The PDK used here is ASAP7 with modified .lib files: the timing, capacitance and power values were changed, while the .lef, .gds and wire RC files are unchanged. All results below are for the modified .lib, and differ from what the original PDK gives.

$ cat src/rtl/bcd_serial_adder_pkg.sv
// Shared types and constants for the serial packed-BCD adder.
// BCD_DIGIT_CHECK_EN enables invalid-digit detection (err output).
package bcd_serial_adder_pkg;

  typedef enum logic [1:0] {
    ST_IDLE = 2'd0,
    ST_RUN  = 2'd1,
    ST_DONE = 2'd2
  } state_t;

  localparam logic [3:0] BCD_MAX     = 4'd9;
  localparam logic [3:0] BCD_ADJ     = 4'd6;
  localparam int         BCD_DIGIT_W = 4;

  function automatic logic bad_digit(
    input logic [3:0] d
  );
    return d > BCD_MAX;
  endfunction

endpackage

$ cat src/rtl/bcd_serial_adder_if.sv
// Operand/result handshake bundle for the serial BCD adder.
// master drives operands and out_ready; slave is the adder.
interface bcd_serial_adder_if #(
  parameter int DIGITS = 4
);

  logic                  in_valid;
  logic                  in_ready;
  logic [4*DIGITS-1:0]   a;
  logic [4*DIGITS-1:0]   b;
  logic                  cin;
  logic                  out_valid;
  logic                  out_ready;
  logic [4*DIGITS-1:0]   sum;
  logic                  cout;
  logic                  busy;
  logic                  err;

  modport master (
    output in_valid, a, b, cin, out_ready,
    input  in_ready, out_valid, sum, cout,
    input  busy, err
  );

  modport slave (
    input  in_valid, a, b, cin, out_ready,
    output in_ready, out_valid, sum, cout,
    output busy, err
  );

endinterface

$ cat src/rtl/bcd_digit_add.sv
// Single-digit decimal adder with +6 correction.
// invalid reports a non-BCD input only under BCD_DIGIT_CHECK_EN.
module bcd_digit_add
  import bcd_serial_adder_pkg::*;
(
  input  logic [3:0] a,
  input  logic [3:0] b,
  input  logic       cin,
  output logic [3:0] s,
  output logic       cout,
  output logic       invalid
);

  logic [4:0] t;

  assign t = {1'b0, a} + {1'b0, b}
           + {4'b0, cin};

  // t > 9 as gates: any of 16..31, or 10..15
  assign cout = t[4] | (t[3] & (t[2] | t[1]));

  assign s = cout ? t[3:0] + BCD_ADJ
                  : t[3:0];

`ifdef BCD_DIGIT_CHECK_EN
  assign invalid = bad_digit(a) | bad_digit(b);
`else
  assign invalid = 1'b0;
`endif

endmodule

$ cat src/rtl/bcd_serial_adder.sv
// Serial packed-BCD adder: one digit per clock, LSD first.
// BCD_DIGIT_CHECK_EN enables the sticky invalid-digit err flag.
module bcd_serial_adder
  import bcd_serial_adder_pkg::*;
#(
  parameter int DIGITS = 4,
  parameter int CW     = 3
) (
  input  logic           clk,
  input  logic           rst_n,
  bcd_serial_adder_if.slave io
);

  localparam int W = BCD_DIGIT_W * DIGITS;

  state_t          state_q;
  state_t          state_d;
  logic [CW-1:0]   cnt_q;
  logic [W-1:0]    a_q;
  logic [W-1:0]    b_q;
  logic [W-1:0]    sum_q;
  logic            carry_q;
  logic            cout_q;
  logic            err_q;

  logic [3:0]      dig_s;
  logic            dig_co;
  logic            dig_inv;
  logic            last;
  logic            accept;

  assign last   = cnt_q == CW'(DIGITS - 1);
  assign accept = (state_q == ST_IDLE)
                & io.in_valid;

  bcd_digit_add u_dig (
    .a       (a_q[3:0]),
    .b       (b_q[3:0]),
    .cin     (carry_q),
    .s       (dig_s),
    .cout    (dig_co),
    .invalid (dig_inv)
  );

  always_ff @(posedge clk or negedge rst_n) begin
    if (!rst_n) begin
      state_q <= ST_IDLE;
    end else begin
      state_q <= state_d;
    end
  end

  always_comb begin
    state_d = state_q;
    unique case (state_q)
      ST_IDLE: if (io.in_valid)  state_d = ST_RUN;
      ST_RUN:  if (last)         state_d = ST_DONE;
      ST_DONE: if (io.out_ready) state_d = ST_IDLE;
      default:                   state_d = ST_IDLE;
    endcase
  end

  // operands shift right so the active digit is always [3:0]
  always_ff @(posedge clk or negedge rst_n) begin
    if (!rst_n) begin
      cnt_q   <= '0;
      a_q     <= '0;
      b_q     <= '0;
      sum_q   <= '0;
      carry_q <= 1'b0;
      cout_q  <= 1'b0;
      err_q   <= 1'b0;
    end else if (accept) begin
      cnt_q   <= '0;
      a_q     <= io.a;
      b_q     <= io.b;
      sum_q   <= '0;
      carry_q <= io.cin;
      cout_q  <= 1'b0;
      err_q   <= 1'b0;
    end else if (state_q == ST_RUN) begin
      cnt_q   <= cnt_q + CW'(1);
      a_q     <= a_q >> BCD_DIGIT_W;
      b_q     <= b_q >> BCD_DIGIT_W;
      sum_q   <= (sum_q >> BCD_DIGIT_W)
               | (W'(dig_s) << (W - BCD_DIGIT_W));
      carry_q <= dig_co;
      err_q   <= err_q | dig_inv;
      if (last) begin
        cout_q <= dig_co;
      end
    end
  end

  assign io.in_ready  = state_q == ST_IDLE;
  assign io.busy      = state_q != ST_IDLE;
  assign io.out_valid = state_q == ST_DONE;
  assign io.sum       = sum_q;
  assign io.cout      = cout_q;
  assign io.err       = err_q;

endmodule

$ cat src/flat_wrapper.sv
// flat-port wrapper written by rule: the top's interface ports become plain ports
module bcd_serial_adder_flat import bcd_serial_adder_pkg::*;
#(
  parameter int DIGITS = 4,
  parameter int CW     = 3
)
  (clk, rst_n, io_in_valid, io_a, io_b, io_cin, io_out_ready, io_in_ready, io_out_valid, io_sum, io_cout, io_busy, io_err);
  bcd_serial_adder_if #(.DIGITS(DIGITS)) io_i ();
  input  logic clk;
  input  logic rst_n;
  input wire logic [$bits(io_i.in_valid)-1:0] io_in_valid;
  input wire logic [$bits(io_i.a)-1:0] io_a;
  input wire logic [$bits(io_i.b)-1:0] io_b;
  input wire logic [$bits(io_i.cin)-1:0] io_cin;
  input wire logic [$bits(io_i.out_ready)-1:0] io_out_ready;
  output wire logic [$bits(io_i.in_ready)-1:0] io_in_ready;
  output wire logic [$bits(io_i.out_valid)-1:0] io_out_valid;
  output wire logic [$bits(io_i.sum)-1:0] io_sum;
  output wire logic [$bits(io_i.cout)-1:0] io_cout;
  output wire logic [$bits(io_i.busy)-1:0] io_busy;
  output wire logic [$bits(io_i.err)-1:0] io_err;
  assign io_i.in_valid = io_in_valid;
  assign io_i.a = io_a;
  assign io_i.b = io_b;
  assign io_i.cin = io_cin;
  assign io_i.out_ready = io_out_ready;
  assign io_in_ready = io_i.in_ready;
  assign io_out_valid = io_i.out_valid;
  assign io_sum = io_i.sum;
  assign io_cout = io_i.cout;
  assign io_busy = io_i.busy;
  assign io_err = io_i.err;
  bcd_serial_adder #(.DIGITS(DIGITS), .CW(CW)) u_core (.clk(clk), .rst_n(rst_n), .io(io_i));
endmodule
$ cat config.mk
export PLATFORM = asap7
export DESIGN_NAME = bcd_serial_adder_flat
export DESIGN_NICKNAME = d
export VERILOG_FILES = /design/src/rtl/bcd_serial_adder_pkg.sv /design/src/rtl/bcd_serial_adder_if.sv /design/src/rtl/bcd_digit_add.sv /design/src/rtl/bcd_serial_adder.sv /design/src/flat_wrapper.sv
export SDC_FILE = /design/constraint.sdc
export NUM_CORES = 1
export LEC_CHECK = 0
export ABC_CLOCK_PERIOD_IN_PS = 475
export BUFFER_PORTS_ARGS = -buffer_cell BUFx4_ASAP7_75t_R
export CORE_MARGIN = 3
export CORE_UTILIZATION = 45
export CORNER = TC
export CTS_BUF_LIST = BUFx4_ASAP7_75t_R BUFx8_ASAP7_75t_R BUFx16f_ASAP7_75t_R
export DETAILED_ROUTE_END_ITERATION = 7
export GPL_TIMING_DRIVEN = 1
export HOLD_SLACK_MARGIN = 12.0
export PLACE_DENSITY = 0.68
export RECOVER_POWER = 100
export SYNTH_ARGS = -nofsm -noshare
export SYNTH_HDL_FRONTEND = slang
export SYNTH_SLANG_ARGS = --single-unit
export TC_NLDM_LIB_FILES = /design/modified/asap7sc7p5t_AO_RVT_TT_nldm_211120.lib /design/modified/asap7sc7p5t_INVBUF_RVT_TT_nldm_220122.lib /design/modified/asap7sc7p5t_OA_RVT_TT_nldm_211120.lib /design/modified/asap7sc7p5t_SIMPLE_RVT_TT_nldm_211120.lib /design/modified/asap7sc7p5t_SEQ_RVT_TT_nldm_220123.lib
$ cat constraint.sdc
# times in ps, capacitances in fF
create_clock -name clk -period 475 [get_ports clk]
set_input_delay 95 -clock clk [delete_from_list [all_inputs] [get_ports clk]]
set_output_delay 95 -clock clk [all_outputs]
set_load 1 [all_outputs]
$ cat asap7_excerpts/config.mk
# Some lines of asap7/config.mk
# The design's config.mk overrides what is set with ?=.
export DONT_USE_CELLS          = *x1p*_ASAP7* *xp*_ASAP7*
export DONT_USE_CELLS          += SDF* ICG*
export MIN_ROUTING_LAYER       ?= M2
export MIN_CLK_ROUTING_LAYER   ?= M4
export MAX_ROUTING_LAYER       ?= M7
$ cat asap7_excerpts/tech.lef
# Some lines of asap7/lef/asap7_tech_1x_201209.lef
LAYER M1
  TYPE ROUTING ;
  DIRECTION VERTICAL ;
  PITCH 0.036 ;
  WIDTH 0.018 ;
END M1
LAYER M2
  TYPE ROUTING ;
  DIRECTION HORIZONTAL ;
  WIDTH 0.018 ;
  PITCH 0.045 0.036 ;
END M2
LAYER M3
  TYPE ROUTING ;
  DIRECTION VERTICAL ;
  PITCH 0.036 ;
  WIDTH 0.018 ;
END M3
LAYER M4
  TYPE ROUTING ;
  DIRECTION HORIZONTAL ;
  PITCH 0.048 ;
  WIDTH 0.024 ;
END M4
LAYER M5
  TYPE ROUTING ;
  DIRECTION VERTICAL ;
  PITCH 0.048 ;
  WIDTH 0.024 ;
END M5
LAYER M6
  TYPE ROUTING ;
  DIRECTION HORIZONTAL ;
  PITCH 0.064 ;
  WIDTH 0.032 ;
END M6
LAYER M7
  TYPE ROUTING ;
  DIRECTION VERTICAL ;
  PITCH 0.064 ;
  WIDTH 0.032 ;
  TYPE ROUTING ;
  DIRECTION VERTICAL ;
END M7
# Some lines of asap7/lef/asap7sc7p5t_28_R_1x_220121a.lef
SITE asap7sc7p5t
  CLASS CORE ;
  SIZE 0.054 BY 0.270 ;
END asap7sc7p5t
$ cat asap7_excerpts/setRC.tcl
# Some lines of asap7/setRC.tcl
# Resistance in kohm and capacitance in fF, per um of wire. Final timing uses extracted values instead.
set_layer_rc -layer M2 -resistance 4.62311E-02 -capacitance 1.84542E-01
set_layer_rc -layer M3 -resistance 3.63251E-02 -capacitance 1.53955E-01
set_layer_rc -layer M4 -resistance 2.03083E-02 -capacitance 1.89434E-01
set_layer_rc -layer M5 -resistance 1.93005E-02 -capacitance 1.71593E-01
set_layer_rc -layer M6 -resistance 1.18619E-02 -capacitance 1.76146E-01
set_layer_rc -layer M7 -resistance 1.25311E-02 -capacitance 1.47030E-01
set_wire_rc -signal -resistance 3.23151E-02 -capacitance 1.73323E-01
set_wire_rc -clock -resistance 5.13971E-02 -capacitance 1.44549E-01
$ cat asap7_excerpts/modified/cells.lib
/* Modified .lib (not the original ASAP7 values) */
/* An excerpt, not the whole library; the values are the modified ones that the flow read. Cells:
   for some kinds of gate, the type with the most total area after synthesis of run 1. It also
   covers part of the worst setup path after synthesis of run 1. Delay tables are given for some
   arcs of that path, cut to the rows and columns near its slews and loads. Where several tables fit
   an arc's edges, the slowest sets its delay; tables that set no delay on this path are left out.
   Further tables are examples, with their first few index points only. Units and nominal
   conditions, the same in each file, are given once. Other cells, attributes and tables are
   omitted. */
/* /design/modified/asap7sc7p5t_AO_RVT_TT_nldm_211120.lib (modified) */
library (asap7sc7p5t_AO_RVT_TT_nldm_211120) {
  delay_model : table_lookup;
  capacitive_load_unit (1,ff);
  leakage_power_unit : "1pW";
  time_unit : "1ps";
  voltage_unit : "1V";
  nom_voltage : 0.7;
  lu_table_template (delay_template_7x7_x1) {
    variable_1 : input_net_transition;
    variable_2 : total_output_net_capacitance;
  }
  power_lut_template (power_template_7x7_x1) {
    variable_1 : input_transition_time;
    variable_2 : total_output_net_capacitance;
  }
  cell (AO221x1_ASAP7_75t_R) {
    area : 0.1458;
    pin (Y) {
      direction : output;
      function : "(A1 * A2) + (B1 * B2) + (C)";
      timing () {
        related_pin : "C";
        timing_sense : positive_unate;
        timing_type : combinational;
        when : "(A1 * !A2 * !B1 * !B2)";
        cell_rise (delay_template_7x7_x1) {
          index_1 ("10, 20");
          index_2 ("0.72, 1.44, 2.88");
          values ( \
            "28.7226, 33.4923, 42.2604", \
            "33.6637, 38.4092, 47.1724" \
          );
        }
      }
    }
    pin (A1) {
      direction : input;
      capacitance : 0.47191;
    }
    pin (A2) {
      direction : input;
      capacitance : 0.437606;
    }
    pin (B1) {
      direction : input;
      capacitance : 0.517836;
    }
    pin (B2) {
      direction : input;
      capacitance : 0.484954;
    }
    pin (C) {
      direction : input;
      capacitance : 0.481658;
    }
  }
  cell (AO32x1_ASAP7_75t_R) {
    area : 0.11664;
    leakage_power () {
      value : 121.327;
    }
    pin (Y) {
      direction : output;
      function : "(A1 * A2 * A3) + (B1 * B2)";
      internal_power () {
        related_pin : "B2";
        when : "(!A1 * !A2 * !A3 * B1)";
        rise_power (power_template_7x7_x1) {
          index_1 ("5, 10");
          index_2 ("0.72, 1.44, 2.88");
          values ( \
            "0.160263, 0.166076, 0.172065", \
            "0.156326, 0.162072, 0.168212" \
          );
        }
      }
    }
    pin (A1) {
      direction : input;
      capacitance : 0.502399;
    }
    pin (A2) {
      direction : input;
      capacitance : 0.416872;
    }
    pin (A3) {
      direction : input;
      capacitance : 0.465327;
    }
    pin (B1) {
      direction : input;
      capacitance : 0.443051;
    }
    pin (B2) {
      direction : input;
      capacitance : 0.401133;
    }
  }
}
/* /design/modified/asap7sc7p5t_INVBUF_RVT_TT_nldm_220122.lib (modified) */
library (asap7sc7p5t_INVBUF_RVT_TT_nldm_211120) {
  lu_table_template (delay_template_7x7_x1) {
    variable_1 : input_net_transition;
    variable_2 : total_output_net_capacitance;
  }
  power_lut_template (power_template_7x7_x1) {
    variable_1 : input_transition_time;
    variable_2 : total_output_net_capacitance;
  }
  cell (BUFx2_ASAP7_75t_R) {
    area : 0.0729;
    leakage_power () {
      value : 181.447;
    }
    pin (Y) {
      direction : output;
      function : "A";
      timing () {
        related_pin : "A";
        timing_sense : positive_unate;
        timing_type : combinational;
        cell_rise (delay_template_7x7_x1) {
          index_1 ("5, 10, 20");
          index_2 ("1.44, 2.88, 5.76");
          values ( \
            "23.4806, 28.0777, 36.3619", \
            "25.9453, 30.4459, 38.8818", \
            "30.4245, 34.9556, 43.2031" \
          );
        }
      }
    }
    pin (A) {
      direction : input;
      capacitance : 0.464823;
    }
  }
  cell (INVx1_ASAP7_75t_R) {
    area : 0.04374;
    leakage_power () {
      value : 69.576;
    }
    pin (Y) {
      direction : output;
      function : "!A";
      timing () {
        related_pin : "A";
        timing_sense : negative_unate;
        timing_type : combinational;
        cell_rise (delay_template_7x7_x1) {
          index_1 ("10, 20, 40, 80");
          index_2 ("0.72, 1.44, 2.88, 5.76");
          values ( \
            "13.745, 18.3531, 27.3544, 45.406", \
            "18.3173, 24.1244, 33.4401, 51.2829", \
            "24.79, 32.7038, 44.613, 63.1398", \
            "33.3124, 44.4348, 61.2103, 85.825" \
          );
        }
      }
      internal_power () {
        related_pin : "A";
        rise_power (power_template_7x7_x1) {
          index_1 ("5, 10, 20");
          index_2 ("0.72, 1.44, 2.88");
          values ( \
            "0.116713, 0.119767, 0.12183", \
            "0.111588, 0.114468, 0.115351", \
            "0.10979, 0.111612, 0.115232" \
          );
        }
      }
    }
    pin (A) {
      direction : input;
      capacitance : 0.421551;
    }
  }
}
/* /design/modified/asap7sc7p5t_OA_RVT_TT_nldm_211120.lib (modified) */
library (asap7sc7p5t_OA_RVT_TT_nldm_211120) {
  lu_table_template (delay_template_7x7_x1) {
    variable_1 : input_net_transition;
    variable_2 : total_output_net_capacitance;
  }
  cell (OA21x2_ASAP7_75t_R) {
    area : 0.10206;
    leakage_power () {
      value : 176.044;
    }
    pin (Y) {
      direction : output;
      function : "(A1 * B) + (A2 * B)";
      timing () {
        related_pin : "B";
        timing_sense : positive_unate;
        timing_type : combinational;
        when : "(A1 * !A2)";
        cell_rise (delay_template_7x7_x1) {
          index_1 ("5, 10, 20");
          index_2 ("1.44, 2.88");
          values ( \
            "33.7788, 39.4793", \
            "35.5626, 41.2604", \
            "39.1102, 44.7989" \
          );
        }
      }
    }
    pin (A1) {
      direction : input;
      capacitance : 0.454841;
    }
    pin (A2) {
      direction : input;
      capacitance : 0.479611;
    }
    pin (B) {
      direction : input;
      capacitance : 0.469576;
    }
  }
}
/* /design/modified/asap7sc7p5t_SIMPLE_RVT_TT_nldm_211120.lib (modified) */
library (asap7sc7p5t_SIMPLE_RVT_TT_nldm_211120) {
  lu_table_template (delay_template_7x7_x1) {
    variable_1 : input_net_transition;
    variable_2 : total_output_net_capacitance;
  }
  cell (AND4x1_ASAP7_75t_R) {
    area : 0.10206;
    leakage_power () {
      value : 77.3874;
    }
    pin (Y) {
      direction : output;
      function : "(A * B * C * D)";
      timing () {
        related_pin : "D";
        timing_sense : positive_unate;
        timing_type : combinational;
        cell_rise (delay_template_7x7_x1) {
          index_1 ("20, 40");
          index_2 ("0.72, 1.44");
          values ( \
            "32.376, 36.5707", \
            "35.0028, 39.2529" \
          );
        }
      }
    }
    pin (A) {
      direction : input;
      capacitance : 0.42218;
    }
    pin (B) {
      direction : input;
      capacitance : 0.39229;
    }
    pin (C) {
      direction : input;
      capacitance : 0.390006;
    }
    pin (D) {
      direction : input;
      capacitance : 0.403123;
    }
  }
  cell (FAx1_ASAP7_75t_R) {
    area : 0.20412;
    leakage_power () {
      value : 309.796;
    }
    pin (CON) {
      direction : output;
      function : "(!A * !B) + (!A * !CI) + (!B * !CI)";
    }
    pin (SN) {
      direction : output;
      function : "(A * B * !CI) + (A * !B * CI) + (!A * B * CI) + (!A * !B * !CI)";
      timing () {
        related_pin : "CI";
        timing_sense : positive_unate;
        timing_type : combinational;
        when : "(!A * B)";
        cell_fall (delay_template_7x7_x1) {
          index_1 ("5, 10, 20");
          index_2 ("0.72, 1.44, 2.88");
          values ( \
            "47.0335, 64.6348, 99.2387", \
            "48.668, 66.3269, 101.124", \
            "52.3766, 70.0133, 105.279" \
          );
        }
      }
    }
    pin (A) {
      direction : input;
      capacitance : 1.4433;
    }
    pin (B) {
      direction : input;
      capacitance : 1.5774;
    }
    pin (CI) {
      direction : input;
      capacitance : 1.18062;
    }
  }
  cell (MAJx2_ASAP7_75t_R) {
    area : 0.13122;
    pin (Y) {
      direction : output;
      function : "(A * B) + (A * C) + (B * C)";
      timing () {
        related_pin : "C";
        timing_sense : positive_unate;
        timing_type : combinational;
        when : "(!A * B)";
        cell_fall (delay_template_7x7_x1) {
          index_1 ("10, 20, 40, 80");
          index_2 ("1.44, 2.88");
          values ( \
            "36.7711, 41.3224", \
            "40.4558, 45.0083", \
            "47.1319, 51.6699", \
            "57.1406, 61.8888" \
          );
        }
      }
    }
    pin (A) {
      direction : input;
      capacitance : 0.472118;
    }
    pin (B) {
      direction : input;
      capacitance : 0.890891;
    }
    pin (C) {
      direction : input;
      capacitance : 0.757618;
    }
  }
  cell (NAND2x1_ASAP7_75t_R) {
    area : 0.08748;
    leakage_power () {
      value : 104.921;
    }
    pin (Y) {
      direction : output;
      function : "(!A) + (!B)";
      timing () {
        related_pin : "A";
        timing_sense : negative_unate;
        timing_type : combinational;
        cell_rise (delay_template_7x7_x1) {
          index_1 ("5, 10");
          index_2 ("0.72, 1.44, 2.88");
          values ( \
            "13.9053, 17.8773, 25.6246", \
            "16.2039, 20.3064, 28.0277" \
          );
        }
      }
    }
    pin (A) {
      direction : input;
      capacitance : 0.782245;
    }
    pin (B) {
      direction : input;
      capacitance : 0.782361;
    }
  }
  cell (NOR2x1_ASAP7_75t_R) {
    area : 0.08748;
    leakage_power () {
      value : 54.1614;
    }
    pin (Y) {
      direction : output;
      function : "(!A * !B)";
      timing () {
        related_pin : "A";
        timing_sense : negative_unate;
        timing_type : combinational;
        cell_rise (delay_template_7x7_x1) {
          index_1 ("5, 10");
          index_2 ("0.72, 1.44");
          values ( \
            "11.0154, 14.3454", \
            "12.8, 16.1562" \
          );
        }
      }
    }
    pin (A) {
      direction : input;
      capacitance : 0.771047;
    }
    pin (B) {
      direction : input;
      capacitance : 0.783229;
    }
  }
  cell (OR4x1_ASAP7_75t_R) {
    area : 0.10206;
    leakage_power () {
      value : 119.916;
    }
    pin (Y) {
      direction : output;
      function : "(A) + (B) + (C) + (D)";
      timing () {
        related_pin : "A";
        timing_sense : positive_unate;
        timing_type : combinational;
        cell_rise (delay_template_7x7_x1) {
          index_1 ("5, 10");
          index_2 ("0.72, 1.44, 2.88");
          values ( \
            "12.2818, 15.0716, 20.3705", \
            "13.8242, 16.6008, 21.9046" \
          );
        }
      }
    }
    pin (A) {
      direction : input;
      capacitance : 0.51271;
    }
    pin (B) {
      direction : input;
      capacitance : 0.474595;
    }
    pin (C) {
      direction : input;
      capacitance : 0.471088;
    }
    pin (D) {
      direction : input;
      capacitance : 0.48782;
    }
  }
  cell (TIEHIx1_ASAP7_75t_R) {
    area : 0.04374;
    leakage_power () {
      value : 1.28018;
    }
    pin (H) {
      direction : output;
      function : "1";
    }
  }
  cell (XNOR2x2_ASAP7_75t_R) {
    area : 0.16038;
    leakage_power () {
      value : 255.46;
    }
    pin (Y) {
      direction : output;
      function : "(A * B) + (!A * !B)";
      timing () {
        related_pin : "A";
        timing_sense : positive_unate;
        timing_type : combinational;
        when : "B";
        cell_rise (delay_template_7x7_x1) {
          index_1 ("5, 10, 20");
          index_2 ("1.44, 2.88");
          values ( \
            "24.5785, 28.7265", \
            "25.8744, 30.0219", \
            "28.3977, 32.5314" \
          );
        }
      }
    }
    pin (A) {
      direction : input;
      capacitance : 0.719765;
    }
    pin (B) {
      direction : input;
      capacitance : 0.695858;
    }
  }
}
/* /design/modified/asap7sc7p5t_SEQ_RVT_TT_nldm_220123.lib (modified) */
library (asap7sc7p5t_SEQ_RVT_TT_nldm_220123) {
  lu_table_template (delay_template_7x7) {
    variable_1 : input_net_transition;
    variable_2 : total_output_net_capacitance;
  }
  power_lut_template (passive_power_template_7x1) {
    variable_1 : input_transition_time;
  }
  cell (DFFASRHQNx1_ASAP7_75t_R) {
    area : 0.37908;
    leakage_power () {
      value : 265.471;
    }
    pin (QN) {
      direction : output;
      function : "IQN";
      timing () {
        related_pin : "CLK";
        timing_sense : non_unate;
        timing_type : rising_edge;
        cell_fall (delay_template_7x7) {
          index_1 ("5, 10");
          index_2 ("0.72, 1.44");
          values ( \
            "49.1773, 54.645", \
            "50.7861, 56.2664" \
          );
        }
      }
    }
    pin (CLK) {
      direction : input;
      capacitance : 0.36569;
      internal_power () {
        when : "(!D * !RESETN * !SETN * !QN)";
        rise_power (passive_power_template_7x1) {
          index_1 ("5, 10, 20");
          values ( \
            "0.368479, 0.364469, 0.357735" \
          );
        }
      }
    }
    pin (D) {
      direction : input;
      capacitance : 0.443726;
    }
    pin (RESETN) {
      direction : input;
      capacitance : 0.584434;
    }
    pin (SETN) {
      direction : input;
      capacitance : 0.852766;
    }
    ff (IQN,IQNN) {
      clear : "!SETN";
      clocked_on : "CLK";
      next_state : "!D";
      preset : "!RESETN";
    }
  }
}
The following results are with the modified .lib, not the original.
# Word-level counts from Yosys, hierarchy flattened
# Index checks and enable logic that the tools add are counted.
# totals
regBits	56
out_inout_bits	21
wordCells	48
# op_classes
addsub	4
n_eq_ne	6
n_mux	19
n_bitwise	5
reduce_logical	6
# op_table
op	n
2-to-1 mux 16 bit	6
bitwise OR 12 x 16 -> 16 bit	1
2-to-1 mux 1 bit	6
2-to-1 mux 2 bit	3
2-to-1 mux 3 bit	2
case mux 2 bit (3 select lines)	1
nonzero test 2 bit	3
adder 4 x 4 -> 5 bit	1
adder 5 x 1 -> 5 bit	1
adder 4 x 3 -> 4 bit (second input constant)	1
2-to-1 mux 4 bit	1
inequality test 2 bit (second input constant)	2
adder 3 x 1 -> 3 bit (second input constant)	1
== test 3 x 2 -> 1 bit (second input constant)	1
AND reduction 3 bit	1
AND 1 bit	2
== test 2 x 1 -> 1 bit (second input constant)	1
== test 2 bit (second input constant)	1
zero test 2 bit	1
inequality test 2 x 1 -> 1 bit (second input constant)	1
bitwise OR 1 bit	2
AND reduction 2 bit	1

# Logic depth before layout (Yosys ltp)
# Gate-level depths: netlist of run 1.
# logic_depth
ltp_word	9
ltp_mapped	10

# Cells and area by module
# Synthesis of run 1 repeated with hierarchy kept, for this count alone.
# hier_totals
cells_unflattened	284
area_unflattened_um2	41.976
# modules_own_cells
module	n_inst	cells_each	area_per_inst_um2	seq_area_each_um2
bcd_serial_adder	1	256	39.235	21.228
bcd_digit_add	1	28	2.741	0.000

# Least setup slack after synthesis of run 1
# Ideal clock, no wire load.
# synth_path
path_kind	reg-to-reg
startpoint	register u_core.b_q[0]
endpoint	register u_core.sum_q[15] (netlist: u_core.io.sum[15])
setup_ps	24.2
t_arrival_ps	415.6
required_time_ps	450.8
slack_ps	35.1
stages_incl_launch_ff	10
cell_sequence	DFFASRHQNx1 INVx1 FAx1 MAJx2 MAJx2 FAx1 INVx1 AND4x1 OA21x2 AO221x1
# synth_via
elab_chain_cells	9
elab_cells_between_ends	10
# synth_rtl
element	line	rtl
start: declaration	bcd_serial_adder.sv:20	logic [W-1:0] b_q;
start signal: assignment	bcd_serial_adder.sv:76	b_q <= io.b;
start signal: assignment	bcd_serial_adder.sv:84	b_q <= b_q >> BCD_DIGIT_W;
adder 4 x 4 -> 5 bit (*)	bcd_digit_add.sv:16	assign t = {1'b0, a} + {1'b0, b}
adder 5 x 1 -> 5 bit (*)	bcd_digit_add.sv:17	+ {4'b0, cin};
branches (longest 3 deep; another with adder 4 x 3 -> 4 bit)	n/a	
2-to-1 mux 4 bit (*)	bcd_digit_add.sv:22	assign s = cout ? t[3:0] + BCD_ADJ
bitwise OR 12 x 16 -> 16 bit (*)	bcd_serial_adder.sv:86	| (W'(dig_s) << (W - BCD_DIGIT_W));
2-to-1 mux 16 bit (*)	bcd_serial_adder.sv:81	end else if (state_q == ST_RUN) begin
2-to-1 mux 16 bit (*)	bcd_serial_adder.sv:73	end else if (accept) begin
end signal: assignment	bcd_serial_adder.sv:85	sum_q <= (sum_q >> BCD_DIGIT_W)
end: declaration	bcd_serial_adder.sv:21	logic [W-1:0] sum_q;
# Mark *: on every way between the ends. The select of a mux whose other input is x is not followed.
# A chain may end at the register's enable or synchronous reset.

# Worst setup path in the final report of run 1
# Ends and elaborated chain as after synthesis.

# Use of the excerpt's cells after synthesis of run 1
# synth_cell_usage
lib_cell	n	total_area_um2
DFFASRHQNx1	55	20.849
AO32x1	40	4.666
INVx1	52	2.274
BUFx2	14	1.021
AO221x1	6	0.875
NOR2x1	8	0.700
FAx1	3	0.612
OA21x2	6	0.612
NAND2x1	5	0.437
XNOR2x2	2	0.321
AND4x1	3	0.306
MAJx2	2	0.262
OR4x1	1	0.102
TIEHIx1	1	0.044
other types (15)	48	5.088
all cells	246	38.170

# Worst setup path after synthesis of run 1, arc by arc
# Ideal clock, no wire load.
# synth_path_start
path_kind	reg-to-reg
launch_clock_arrival_ps	0.0
# synth_path_arcs
lib_cell	pins	edge_in_out	input_transition_ps	fanout	load_cap_fF	cell_delay_ps	t_out_ps
DFFASRHQNx1	CLK->QN	rise->fall	0.0	1	0.42	45.3	45.3
INVx1	A->Y	fall->rise	17.4	2	2.13	27.1	72.4
FAx1	B->CON	rise->fall	35.9	2	1.94	41.9	114.2
MAJx2	C->Y	fall->fall	51.7	1	0.76	47.9	162.1
MAJx2	C->Y	fall->fall	13.4	1	1.18	37.2	199.3
FAx1	CI->SN	fall->fall	15.2	5	2.54	94.9	294.2
INVx1	A->Y	fall->rise	74.7	1	0.40	27.5	321.7
AND4x1	D->Y	rise->rise	31.9	1	0.47	32.5	354.2
OA21x2	B->Y	rise->rise	12.9	1	0.48	32.8	386.9
AO221x1	C->Y	rise->rise	13.6	1	0.44	28.7	415.6
# synth_capture
t_arrival_ps	415.6
required_time_ps	450.8
slack_ps	35.1

The following results are with the modified .lib, not the original.
==> results of run 1 <==
[timing repair]
item | in CTS | in global routing
pin swaps | 1 | 1
gates cloned | 0 | 0
hold buffers | 0 | 0
setup endpoints to repair | 2 | 2
setup buffers | 2 | 3
[placed cells by master (no fill, tap or decap), drive strengths merged, types with 2 or more instances in the layout]
| master | Yosys | layout |
|---|---|---|
| AO21 | 25 | 25 |
| TIEHI | 1 | 55 |
| FA | 3 | 3 |
| INV | 52 | 53 |
| OAI21 | 3 | 3 |
| NAND2 | 5 | 5 |
| XNOR2 | 2 | 2 |
| NOR2 | 8 | 8 |
| AND3 | 3 | 3 |
| AND2 | 2 | 2 |
| AO32 | 40 | 40 |
| BUF | 21 | 77 |
| AO221 | 7 | 7 |
| MAJ | 2 | 2 |
| DFFASRHQN | 55 | 55 |
| OA21 | 6 | 6 |
| OAI22 | 2 | 2 |
| AND4 | 3 | 3 |
[power breakdown]
group / leakage, nW / total (mW) / switching (mW) / internal [mW]
clock: 2.33 / 0.120 / 0.0391 / 0.0805
combinational: 24.6 / 0.489 / 0.194 / 0.296
sequential: 8.07 / 0.304 / 0.0246 / 0.280
[registers in the layout, summed over array words and instances (netlist names)]
signal          count
u_core.io.cout      1
u_core.carry_q      1
u_core.b_q         16
u_core.cnt_q        3
u_core.state_q      2
u_core.io.sum      16
u_core.a_q         16
[worst max path at each step]
stage	slack, ps	start	to
after floorplan	35	u_core.b_q[0]$_DFFE_PN0P_	u_core.io.sum[15]$_DFFE_PN0P_
after global placement	-6	u_core.b_q[0]$_DFFE_PN0P_	u_core.io.sum[15]$_DFFE_PN0P_
after detailed placement	-19	u_core.b_q[0]$_DFFE_PN0P_	u_core.io.sum[15]$_DFFE_PN0P_
after CTS	6	u_core.b_q[0]$_DFFE_PN0P_	u_core.io.sum[15]$_DFFE_PN0P_
after global routing	4	u_core.b_q[0]$_DFFE_PN0P_	u_core.io.sum[15]$_DFFE_PN0P_
final	23	u_core.b_q[0]$_DFFE_PN0P_	u_core.io.sum[15]$_DFFE_PN0P_
[per-stage QoR]
| stage | power (mW) | hold slack [ps] | utilization (%) | instances | worst slack (ps) |
|---|---|---|---|---|---|
| after floorplan | 0.6921 | 55.69 | - | 300 | 35.15 |
| after global placement | 0.7745 | 58.42 | 57.52 | 410 | -6.461 |
| after detailed placement | 0.7796 | 58.71 | 57.52 | 410 | -18.64 |
| after CTS | 0.9014 | 51.19 | 59.27 | 420 | 6.145 |
| after global routing | 0.9460 | 54.87 | 59.45 | 423 | 3.855 |
| final | 0.9134 | 56.76 | 59.45 | 423 | 23.39 |
[Yosys cell counts, drive strengths merged, types with 3 or more instances]
| cell type | number |
|---|---|
| DFFASRHQN | 55 |
| INV | 52 |
| AO32 | 40 |
| AO21 | 25 |
| BUF | 21 |
| NOR2 | 8 |
| AO221 | 7 |
| OA21 | 6 |
| NAND2 | 5 |
| AND3 | 3 |
| AND4 | 3 |
| FA | 3 |
| OAI21 | 3 |
[cell families (layout without fill, tap and decap cells)]
family	after synthesis	count (layout)	share of synthesized area, %
other	2	56	0.2292
AND/OR/NAND/NOR	24	24	5.997
AO/OA/AOI/OAI	85	85	25.02
adder cells (fa/ha/maj)	5	5	2.292
flip-flops	55	55	54.62
XOR/XNOR	2	2	0.8403
buffers and inverters	73	130	11.00
[layer usage]
layer	wire [µm]	part of all wire (%)	global-route usage [%]	vias up
M7	0	0	0	-
M6	0	0	0	0
M5	65	7.3	2.215	0
M4	130	15	3.185	29
M3	399	45	8.246	171
M2	291	33	9.227	1555
M1	-	-	-	1017
[worst max-delay path, cell delays in order (launching register included)]
cell         delay, ps
DFFASRHQNx1         57
INVx1               28
FAx1                41
MAJx2               48
MAJx2               38
FAx1                74
BUFx3               40
INVx1               15
AND4x1              31
OA21x2              34
AO221x1             29
[cell type report]
type,count,area share [%]
clock buffers,7,2.369
clock inverters,1,0.2099
inverters,52,4.678
multi-input cells,116,26.78
flip-flops and latches,55,42.88
well taps,66,3.958
tie cells,56,5.037
repair buffers,70,14.09
==> summary.md, run 1 <==
| Metric | Value |
|---|---|
| Outcome | complete, no violations |
| Ports | 58 |
| RSZ-0062 raised after global routing | false |
| Max Freq | 2214 MHz |
| R2r endpoint | u_core.io.sum[15]$_DFFE_PN0P_ |
| Setup slack, reg-to-reg | around 23 ps |
| Post-CTS sizing | 0 |
| Hold path endpoint | u_core.io.sum[13]$_DFFE_PN0P_ |
| Mapped Cells | 246 |
| Synthesized area per cell | 0.1552 µm² |
| Total GRT Usage | 4.616% |
| Worst-margin pin slew | around 280 ps |
| Vias in the first global route | approximately 2600 |
| DRC errors left | 0 |
| Most used DFF post-synth | DFFASRHQNx1 |
| Worst hold path type | reg -> reg |
| Fin Setup TNS | 0 ps |
| Max-Cap Viols | 0 |
| Worst-path fanout max | 5 |
| Root Driver | BUFx4 |
| Cell depth of the worst hold path | 1 |
| Share of the synthesized area in the top cell type | 54.62% |
| Seq/Total Area, Yosys | between 50% and 60% |
| DRT Wirelength | between 800 and 900 µm |
| Setup Viol. Count Final | 0 |
| Placer Congestion | 0.5580 |
| TritonCTS Buffers | 5 |
| 1st-iter DRT viols | 96 |
| Post-DRT Antenna Nets | 0 |
| Endpoints failing hold | 0 |
| Leakage | 35.03 nW |
| Startpoint Class | flip-flop |
| TritonCTS clock tree | built |
| Overflow after GRT | 0 |
| Post-route cell area | 48.62 µm² |
| Core footprint | 81.79 µm² |
| Post-DP HPWL | 664.1 µm |
| Die Ht | 15.21 µm |
| Clk sinks | 55 |
| Area added between synthesis and finish | 27.39% |
| DR vias | 2772 |
| Buffers added on ports | 56 |
| Seq. cell area | 20.85 µm² |
| Yosys warns | 1 |
| First-pass GRT wire length | roughly 1.4 mm |
| DRT Pass-1 Iters | 4 |
| Synth cell types | 29 |
| Die W | 15.21 µm |
| Final-layout fill cell count | 441 |
| Worst Path Required | 539 ps |
| Synth area leader | DFFASRHQNx1 |
| HP Start | u_core.io.sum[13]$_DFFE_PN0P_ |
| Fin crit share | 95.08% |
| # rows | 33 |
| Setup crit end kind | flip-flop |
| Routed WL per cell | 2.097 µm |
| Share of layout cells above drive strength 1 | 26.05% |
| Clock skew | roughly 4.6 ps |
| Relative slew slack | 11.20% |
| Top cells by area, synth | DFFASRHQNx1 (55%), AO32x1 (12%), INVx1 (6.0%), AO21x1 (5.5%), BUFx2 (2.7%) |
| Pins Over Slew Limit | 0 |
| Seq cells post-synth | 55 |
| Clock Path Buffers | 2 |
| Asr flop ratio synth | 100.0% |
| H-tree levels | 2 |
| Cell Area, Synth | 38.17 µm² |
| Initial Util | 46.67% |
| Die ar. | approximately 230 µm² |
| Largest net degree at the start of global routing | 56 |
| Vias per inst | 6.553 |
| Data arrival time of the worst path | 515 ps |
| Fin crit period | between 400 and 500 ps |
| Crit Path Class | reg -> reg |
| Clock transition at path regs | 38 ps |
| Nets | 396 |
| Clock Latency Late Sink | 81 ps |
| RR Startpoint | u_core.b_q[0]$_DFFE_PN0P_ |
| Multi-input logic area | about 13 µm² |
| Max VDD drop | 4556 µV |
| Placed inst area | 47.05 µm² |
| Power Dens Cells | 18790 nW/µm² |
| R2R cell count | 10 |
| Diodes inserted | 0 |
Power figures use the tool's default switching activity.
==> inputs of run 2 (changes only) <==
--- a/config.mk
+++ b/config.mk
@@ -18,5 +18,8 @@
 export RECOVER_POWER = 100
 export SYNTH_ARGS = -nofsm -noshare
 export SYNTH_HDL_FRONTEND = slang
+export SYNTH_HIERARCHICAL = 1
+export SYNTH_MINIMUM_KEEP_SIZE = 0
 export SYNTH_SLANG_ARGS = --single-unit
 export TC_NLDM_LIB_FILES = /design/modified/asap7sc7p5t_AO_RVT_TT_nldm_211120.lib /design/modified/asap7sc7p5t_INVBUF_RVT_TT_nldm_220122.lib /design/modified/asap7sc7p5t_OA_RVT_TT_nldm_211120.lib /design/modified/asap7sc7p5t_SIMPLE_RVT_TT_nldm_211120.lib /design/modified/asap7sc7p5t_SEQ_RVT_TT_nldm_220123.lib
+export TNS_END_PERCENT = 10
The following results are with the modified .lib, not the original.
==> run 2 against run 1 <==
  * Combinational power increased by 14%
  * First-iteration DRC count increased by 1.0%
  * Die area increased by 6.0%
  * Register-to-register slack got worse by 16 ps
  * Critical path depth increased by 2
  * Sequential power increased by 6%
  * Largest cell class unchanged
==> summary.md, run 2 <==
| Metric | Value |
|---|---|
| Outcome | complete, no violations (unchanged) |
| Nets | 429 (was 396) |
| Bufs and invs on worst path | 4 (was 3) |
| Area added between synthesis and finish | 22.16% (was 27.39%) |
| Most used DFF post-synth | DFFASRHQNx1 (unchanged) |
| RSZ-0062 raised after global routing | true (was false) |
| Max Freq | 2138 MHz (was 2214 MHz) |
| Cell Area, Synth | 41.98 µm² (was 38.17 µm²) |
| Routed WL per cell | 2.100 µm (was 2.097 µm) |
| Fin crit period | 467.7 ps (was 451.6 ps) |
| Buffers added on ports | 57 (was 56) |
| Share of the synthesized area in the top cell type | 50.57% (was 54.62%) |
| # rows | 34 (was 33) |
| Crit Path Class | reg -> reg (unchanged) |
| Post-DRT Antenna Nets | 0 (unchanged) |
| Worst Path Required | 553 ps (was 539 ps) |
| Max-Cap Viols | 0 (unchanged) |
| Placed inst area | 50.33 µm² (was 47.05 µm²) |
| Seq/Total Area, Yosys | 50.57% (was 54.62%) |
| Vias per inst | 6.533 (was 6.553) |
| Synth cell types | 31 (was 29) |
| Final hold slack | 55.06 ps (was 56.76 ps) |
| Clk sinks | 56 (was 55) |
| Top cells by count, synth | INVx1 (63), DFFASRHQNx1 (56), AO21x1 (31) (was DFFASRHQNx1 (55), INVx1 (52), AO32x1 (40)) |
| Commonest cells after routing, fill and taps aside | BUFx4 (61), INVx1 (61), DFFASRHQNx1 (56), TIEHIx1 (56), AO21x1 (31) (was BUFx4 (60), DFFASRHQNx1 (55), TIEHIx1 (55)) |
| Setup Viol. Count Final | 0 (unchanged) |
| Seq. cell area | 21.23 µm² (was 20.85 µm²) |
| CP cell instances | INVx3, FAx1, INVx1, MAJx2, MAJx2, INVx3, FAx1, BUFx3, NOR2x1, OA21x2, AO21x1, AO21x1 (was INVx1, FAx1, MAJx2, MAJx2, FAx1, BUFx3, INVx1, AND4x1, OA21x2, AO221x1) |
| Top cells by area, synth | DFFASRHQNx1 (51%), AO32x1 (6.9%), OA211x2 (6.9%), INVx1 (6.6%), AO21x1 (6.5%) (was DFFASRHQNx1 (55%), AO32x1 (12%), INVx1 (6.0%), AO21x1 (5.5%), BUFx2 (2.7%)) |
| Share of layout cells above drive strength 1 | 35.13% (was 26.05%) |
| CP top delay family | adder cells (unchanged) |
| Synth area leader | DFFASRHQNx1 (unchanged) |
| Total design power | 0.9528 mW (was 0.9134 mW) |
| Max VDD drop | 4792 µV (was 4556 µV) |
| TritonCTS clock tree | built (unchanged) |
| Asr flop ratio synth | 100.0% (unchanged) |
| Initial Util | 47.57% (was 46.67%) |
| Yosys warns | 34 (was 1) |
| Fin crit share | 98.46% (was 95.08%) |
| Slowest cell on crit path | FAx1 (unchanged) |
| Die ar. | 245.2 µm² (was 231.3 µm²) |
| Largest net degree at the start of global routing | 57 (was 56) |
| Seq cells post-synth | 56 (was 55) |
| TritonCTS Buffers | 5 (unchanged) |
| Clock skew | 4.475 ps (was 4.574 ps) |
| 1st-iter DRT viols | 97 (was 96) |
| Worst-margin pin slew | 300.6 ps (was 284.2 ps) |
| Vias in the first global route | 2804 (was 2639) |
| Relative slew slack | 6.064% (was 11.20%) |
| Die Ht | 15.66 µm (was 15.21 µm) |
| DRC errors left | 0 (unchanged) |
| Synthesized area per cell | 0.1478 µm² (was 0.1552 µm²) |
| Core footprint | 88.24 µm² (was 81.79 µm²) |
| Clock Path Buffers | 2 (unchanged) |
| Placer Congestion | 0.5231 (was 0.5580) |
| Leakage | 38.15 nW (was 35.03 nW) |
| Setup crit end kind | flip-flop (unchanged) |
| Util after Layout | 58.11% (was 59.45%) |
| DRT Pass-1 Iters | 4 (unchanged) |
| Hold_buf cts | 0 (unchanged) |
| Endpoints failing hold | 0 (unchanged) |
| First-pass GRT wire length | 1.507 mm (was 1.371 mm) |
| Post-DP HPWL | 691.2 µm (was 664.1 µm) |
| Power Dens Cells | 18580 nW/µm² (was 18790 nW/µm²) |
| Root Driver | BUFx4 (unchanged) |
| Mapped Cells | 284 (was 246) |
| Clock transition at path regs | 37 ps (was 38 ps) |
| Startpoint Class | flip-flop (unchanged) |
| Multi-input logic area | 15.27 µm² (was 13.02 µm²) |
| Total GRT Usage | 4.766% (was 4.616%) |
| Max layer used | M5 (unchanged) |
| Overflow after GRT | 0 (unchanged) |
| DR vias | 2992 (was 2772) |
| Worst-path fanout max | 4 (was 5) |
| Fin cells | 458 (was 423) |
| Wire length on M2 | 336 µm (was 291 µm) |
| Post-route cell area | 51.28 µm² (was 48.62 µm²) |
| Worst hold path type | in -> reg (was reg -> reg) |
| Ports | 58 (unchanged) |
| Worst path max stage delay | 71 ps (was 74 ps) |
| Diodes inserted | 0 (unchanged) |
| H-tree levels | 2 (unchanged) |
| Pins Over Slew Limit | 0 (unchanged) |
| M4 wire length | 147 µm (was 130 µm) |
| Final-layout fill cell count | 492 (was 441) |
| Clock Latency Late Sink | 81 ps (about the same) |
| Data arrival time of the worst path | 545 ps (was 515 ps) |
| Placed cell count | 447 (was 410) |
| Die W | 15.66 µm (was 15.21 µm) |
| DRT Wirelength | 962 µm (was 887 µm) |
| M3 wire length | 434 µm (was 399 µm) |
| Top-count cell post-synth | INVx1 (was DFFASRHQNx1) |
==> run 2: cell count changes after synthesis, sizes merged, moves of 2 or more <==
cell   delta
AO21     +27
OA21      -3
AO32     -15
AND4      -3
OA211    +25
INV      +13
AO22      +2
NAND2     -3
AND2      +2
BUF       +3
OAI22     -2
AO221     -6
NOR2      -5
==> run 2: stage by stage <==
step,TNS [ps],setup slack (ps)
finish,0,7.323
global route,-74.68,-22.98
CTS,0,5.321
detailed placement,-30.54,-17.51
global placement,-0.7254,-0.7254
floorplan,-45.34,-44.55
==> run 2: layout make-up <==
cell class	count	area share [%]
clock buffers	5	0.9952
inverters	65	5.744
clock inverters	3	0.3981
multi-input cells	137	29.77
well taps	68	3.867
flip-flops and latches	56	41.40
tie cells	57	4.862
repair buffers	67	12.97
==> run 2: where the power goes <==
group          total (mW)  internal [mW]  switching (mW)
Sequential          0.323          0.299          0.0234
Combinational       0.559          0.347           0.212
Clock              0.0714         0.0342          0.0372
Total               0.953          0.680           0.273
==> run 2: cell families after synthesis <==
logic type / Yosys count / synth area share, %
AOI/OAI and AO/OA: 115 / 29.77
buffers and inverters: 89 / 12.85
DFF: 56 / 50.57
and+or+nand+nor: 15 / 3.682
adders and majority gates: 5 / 2.084
xor gates and xnor gates: 2 / 0.8336
other: 2 / 0.2084
==> run 2: routing by layer <==
layer  GRT usage, %  vias to the layer above
M4            3.592                       27
M7                0                        -
M2            9.764                     1676
M1                -                     1109
M6                0                        0
M3            8.474                      180
M5            1.702                        0
==> run 2: worst paths after layout <==
kind | start | to | slack [ps] | cells past startpoint
worst max-delay path | u_core/a_q[0]$_DFFE_PN0P_ | u_core/io.sum[14]$_DFFE_PN0P_ | 7 | 12
worst min-delay path | io_a[13] | u_core/a_q[13]$_DFFE_PN0P_ | 55 | 2
worst max register to register | u_core/a_q[0]$_DFFE_PN0P_ | u_core/io.sum[14]$_DFFE_PN0P_ | 7 | 12
worst min register to register | u_core/cnt_q[2]$_DFFE_PN0P_ | u_core/cnt_q[2]$_DFFE_PN0P_ | 63 | 1
max in group asynchronous | rst_n | u_core/a_q[7]$_DFFE_PN0P_ | 341 | 1
min in group asynchronous | rst_n | u_core/io.sum[7]$_DFFE_PN0P_ | 66 | 1
==> run 2: repair_timing <==
action,in CTS,in global routing
setup buffers,2,1
resized for setup,0,2
pin swaps,1,4
setup endpoints to repair,3,5
==> inputs of run 3 (changes only) <==
--- a/config.mk
+++ b/config.mk
@@ -5,7 +5,7 @@
 export SDC_FILE = /design/constraint.sdc
 export NUM_CORES = 1
 export LEC_CHECK = 0
-export ABC_CLOCK_PERIOD_IN_PS = 475
+export ABC_CLOCK_PERIOD_IN_PS = 556
 export BUFFER_PORTS_ARGS = -buffer_cell BUFx4_ASAP7_75t_R
 export CORE_MARGIN = 3
 export CORE_UTILIZATION = 45
==> constraint.sdc (replaced) <==
# times in ps, capacitances in fF
create_clock -name clk -period 556 [get_ports clk]
set_input_delay 111.2 -clock clk [delete_from_list [all_inputs] [get_ports clk]]
set_output_delay 111.2 -clock clk [all_outputs]
set_load 1 [all_outputs]
The following results are with the modified .lib, not the original.
==> run 3 against run 2 <==
  * Final area decreased by 1.5%
  * Worst setup slack improved by 29 ps
  * Register-to-register slack improved by 29 ps
==> summary.md, run 3 (synthesis gave the netlist of run 2 again) <==
| Metric | Value |
|---|---|
| Outcome | complete, no violations (unchanged) |
| Max Freq | 1924 MHz (was 2138 MHz) |
| M3 wire length | 408 µm (was 434 µm) |
| Postcts setup bufs | 0 (was 2) |
| Endpoints failing hold | 0 (unchanged) |
| Ports | 58 (unchanged) |
| Fin Setup TNS | 0 ps (unchanged) |
| Nets | 423 (was 429) |
| Commonest cells after routing, fill and taps aside | INVx1 (65), BUFx4 (61), DFFASRHQNx1 (56), TIEHIx1 (56), AO21x1 (31) (was BUFx4 (61), INVx1 (61), DFFASRHQNx1 (56), TIEHIx1 (56), AO21x1 (31)) |
| RSZ-0062 raised after global routing | false (was true) |
| Worst hold path type | reg -> reg (was in -> reg) |
| TritonCTS clock tree | built (unchanged) |
| Data arrival time of the worst path | 596 ps (was 545 ps) |
| Clock Latency Late Sink | 80 ps (was 81 ps) |
| TritonCTS Buffers | 5 (unchanged) |
| Wire length on M2 | 341 µm (was 336 µm) |
| R2R cell count | 12 (unchanged) |
| DRT Pass-1 Iters | 4 (unchanged) |
| Setup crit end kind | flip-flop (unchanged) |
| 1st-iter DRT viols | 126 (was 97) |
| Clock skew | 4.590 ps (was 4.475 ps) |
| Overflow after GRT | 0 (unchanged) |
| HP Start | u_core/cnt_q[2]$_DFFE_PN0P_ (was io_a[13]) |
| Hold path endpoint | u_core/cnt_q[2]$_DFFE_PN0P_ (was u_core/a_q[13]$_DFFE_PN0P_) |
| Leakage | 36.92 nW (was 38.15 nW) |
| Commonest non-fill, non-tap cell in the layout | INVx1 |
| Total GRT Usage | 4.610% (was 4.766%) |
| Max VDD drop | 3886 µV (was 4792 µV) |
| RR Startpoint | u_core/b_q[0]$_DFFE_PN0P_ (was u_core/a_q[0]$_DFFE_PN0P_) |
| M4 wire length | 137 µm (was 147 µm) |
| DRT Wirelength | 932 µm (was 962 µm) |
| Die ar. | 245.2 µm² (unchanged) |
| Post-CTS sizing | 0 (unchanged) |
| Hold_buf cts | 0 (unchanged) |
| Worst Path Required | 633 ps (was 553 ps) |
| Setup crit start | u_core/b_q[0]$_DFFE_PN0P_ (was u_core/a_q[0]$_DFFE_PN0P_) |
| DRC errors left | 0 (unchanged) |
| First-pass GRT wire length | 1.472 mm (was 1.507 mm) |
| Relative slew slack | 9.811% (was 6.064%) |
| Post-DRT Antenna Nets | 0 (unchanged) |
| Vias in the first global route | 2846 (was 2804) |
| Buffers added on ports | 57 (unchanged) |
| DR vias | 3018 (was 2992) |
| Power Dens Cells | 15570 nW/µm² (was 18580 nW/µm²) |
| Routed WL per cell | 2.062 µm (was 2.100 µm) |
| R2r endpoint | u_core/io.sum[14]$_DFFE_PN0P_ (unchanged) |
| Crit Path Class | reg -> reg (unchanged) |
| Worst-path fanout max | 6 (was 4) |
| Fin crit share | 93.49% (was 98.46%) |
| Worst-margin pin slew | 288.6 ps (was 300.6 ps) |
| Largest net degree at the start of global routing | 57 (unchanged) |
| Pins Over Slew Limit | 0 (unchanged) |
| Placer Congestion | 0.5460 (was 0.5231) |
| Max-Cap Viols | 0 (unchanged) |
| Fin crit period | 519.8 ps (was 467.7 ps) |
| Clock transition at path regs | 36 ps (was 37 ps) |
| Cell depth of the worst hold path | 1 (was 2) |
| Area added between synthesis and finish | 20.35% (was 22.16%) |
| Setup slack, reg-to-reg | 36 ps (was 7 ps) |
| Share of layout cells above drive strength 1 | 32.81% (was 35.13%) |
| Die W | 15.66 µm (unchanged) |
| Fin cells | 452 (was 458) |
| Diodes inserted | 0 (unchanged) |
| # rows | 34 (unchanged) |
| Root Driver | BUFx4 (unchanged) |
| Core footprint | 88.24 µm² (unchanged) |
| Vias per inst | 6.677 (was 6.533) |
| Post-DP HPWL | 672.6 µm (was 691.2 µm) |
| Die Ht | 15.66 µm (unchanged) |
| Initial Util | 47.57% (unchanged) |
| Placed cell count | 444 (was 447) |
| Startpoint Class | flip-flop (unchanged) |
| Clk sinks | 56 (unchanged) |
| Setup Viol. Count Final | 0 (unchanged) |
| H-tree levels | 2 (unchanged) |
| Clock Path Buffers | 2 (unchanged) |
-- run 3: how the worst max path moves through the flow --
stage	cells after the start	end	slack, ps
global route	12	u_core/io.sum[14]$_DFFE_PN0P_	8
detailed placement	11	u_core/io.sum[15]$_DFFE_PN0P_	44
CTS	11	u_core/io.sum[15]$_DFFE_PN0P_	39
floorplan	11	u_core/io.sum[15]$_DFFE_PN0P_	23
global placement	11	u_core/io.sum[15]$_DFFE_PN0P_	55
finish	12	u_core/io.sum[14]$_DFFE_PN0P_	36
-- run 3: critical path, stage by stage (launching register included) --
cell and delay (ps):
DFFASRHQNx1 55, INVx1 23, FAx1 47, INVx1 27, MAJx2 42, MAJx2 35, INVx1 18, FAx1 92
BUFx2 48, NOR2x1 14, OA21x2 47, AO21x1 35, AO21x1 33
-- run 3: per-layer routing --
| metal | vias up | track usage, % | share of wire (%) |
|---|---|---|---|
| M7 | - | 0 | 0 |
| M6 | 0 | 0 | 0 |
| M5 | 0 | 1.702 | 4.7 |
| M4 | 39 | 2.937 | 15 |
| M3 | 201 | 8.052 | 44 |
| M2 | 1678 | 10.03 | 37 |
| M1 | 1100 | - | - |
-- run 3: through the flow --
stage               hold slack (ps)  power [mW]  area (µm²)  util [%]  setup WS (ps)
floorplan                     61.23      0.6885       44.38         -          22.72
CTS                           64.55      0.7970       50.78     57.55          38.57
global route                  67.89      0.8181       50.52     57.25          8.042
detailed placement            65.10      0.7398       50.07     56.74          43.62
finish                        63.78      0.7864       50.52     57.25          36.22
global placement              64.21      0.7347       50.07     56.74          55.40
-- run 3: power by group --
part / switching [mW] / internal (mW)
Clock: 0.0314 / 0.0292
Combinational: 0.175 / 0.275
Sequential: 0.0203 / 0.256
-- run 3: final cells by class --
type,instances,area [µm²]
clock inverters,3,0.2041
flip-flops and latches,56,21.23
tie cells,57,2.493
fillers,506,37.72
inverters,65,2.858
well taps,68,1.983
clock buffers,5,0.5103
repair buffers,61,6.109
multi-input cells,137,15.13
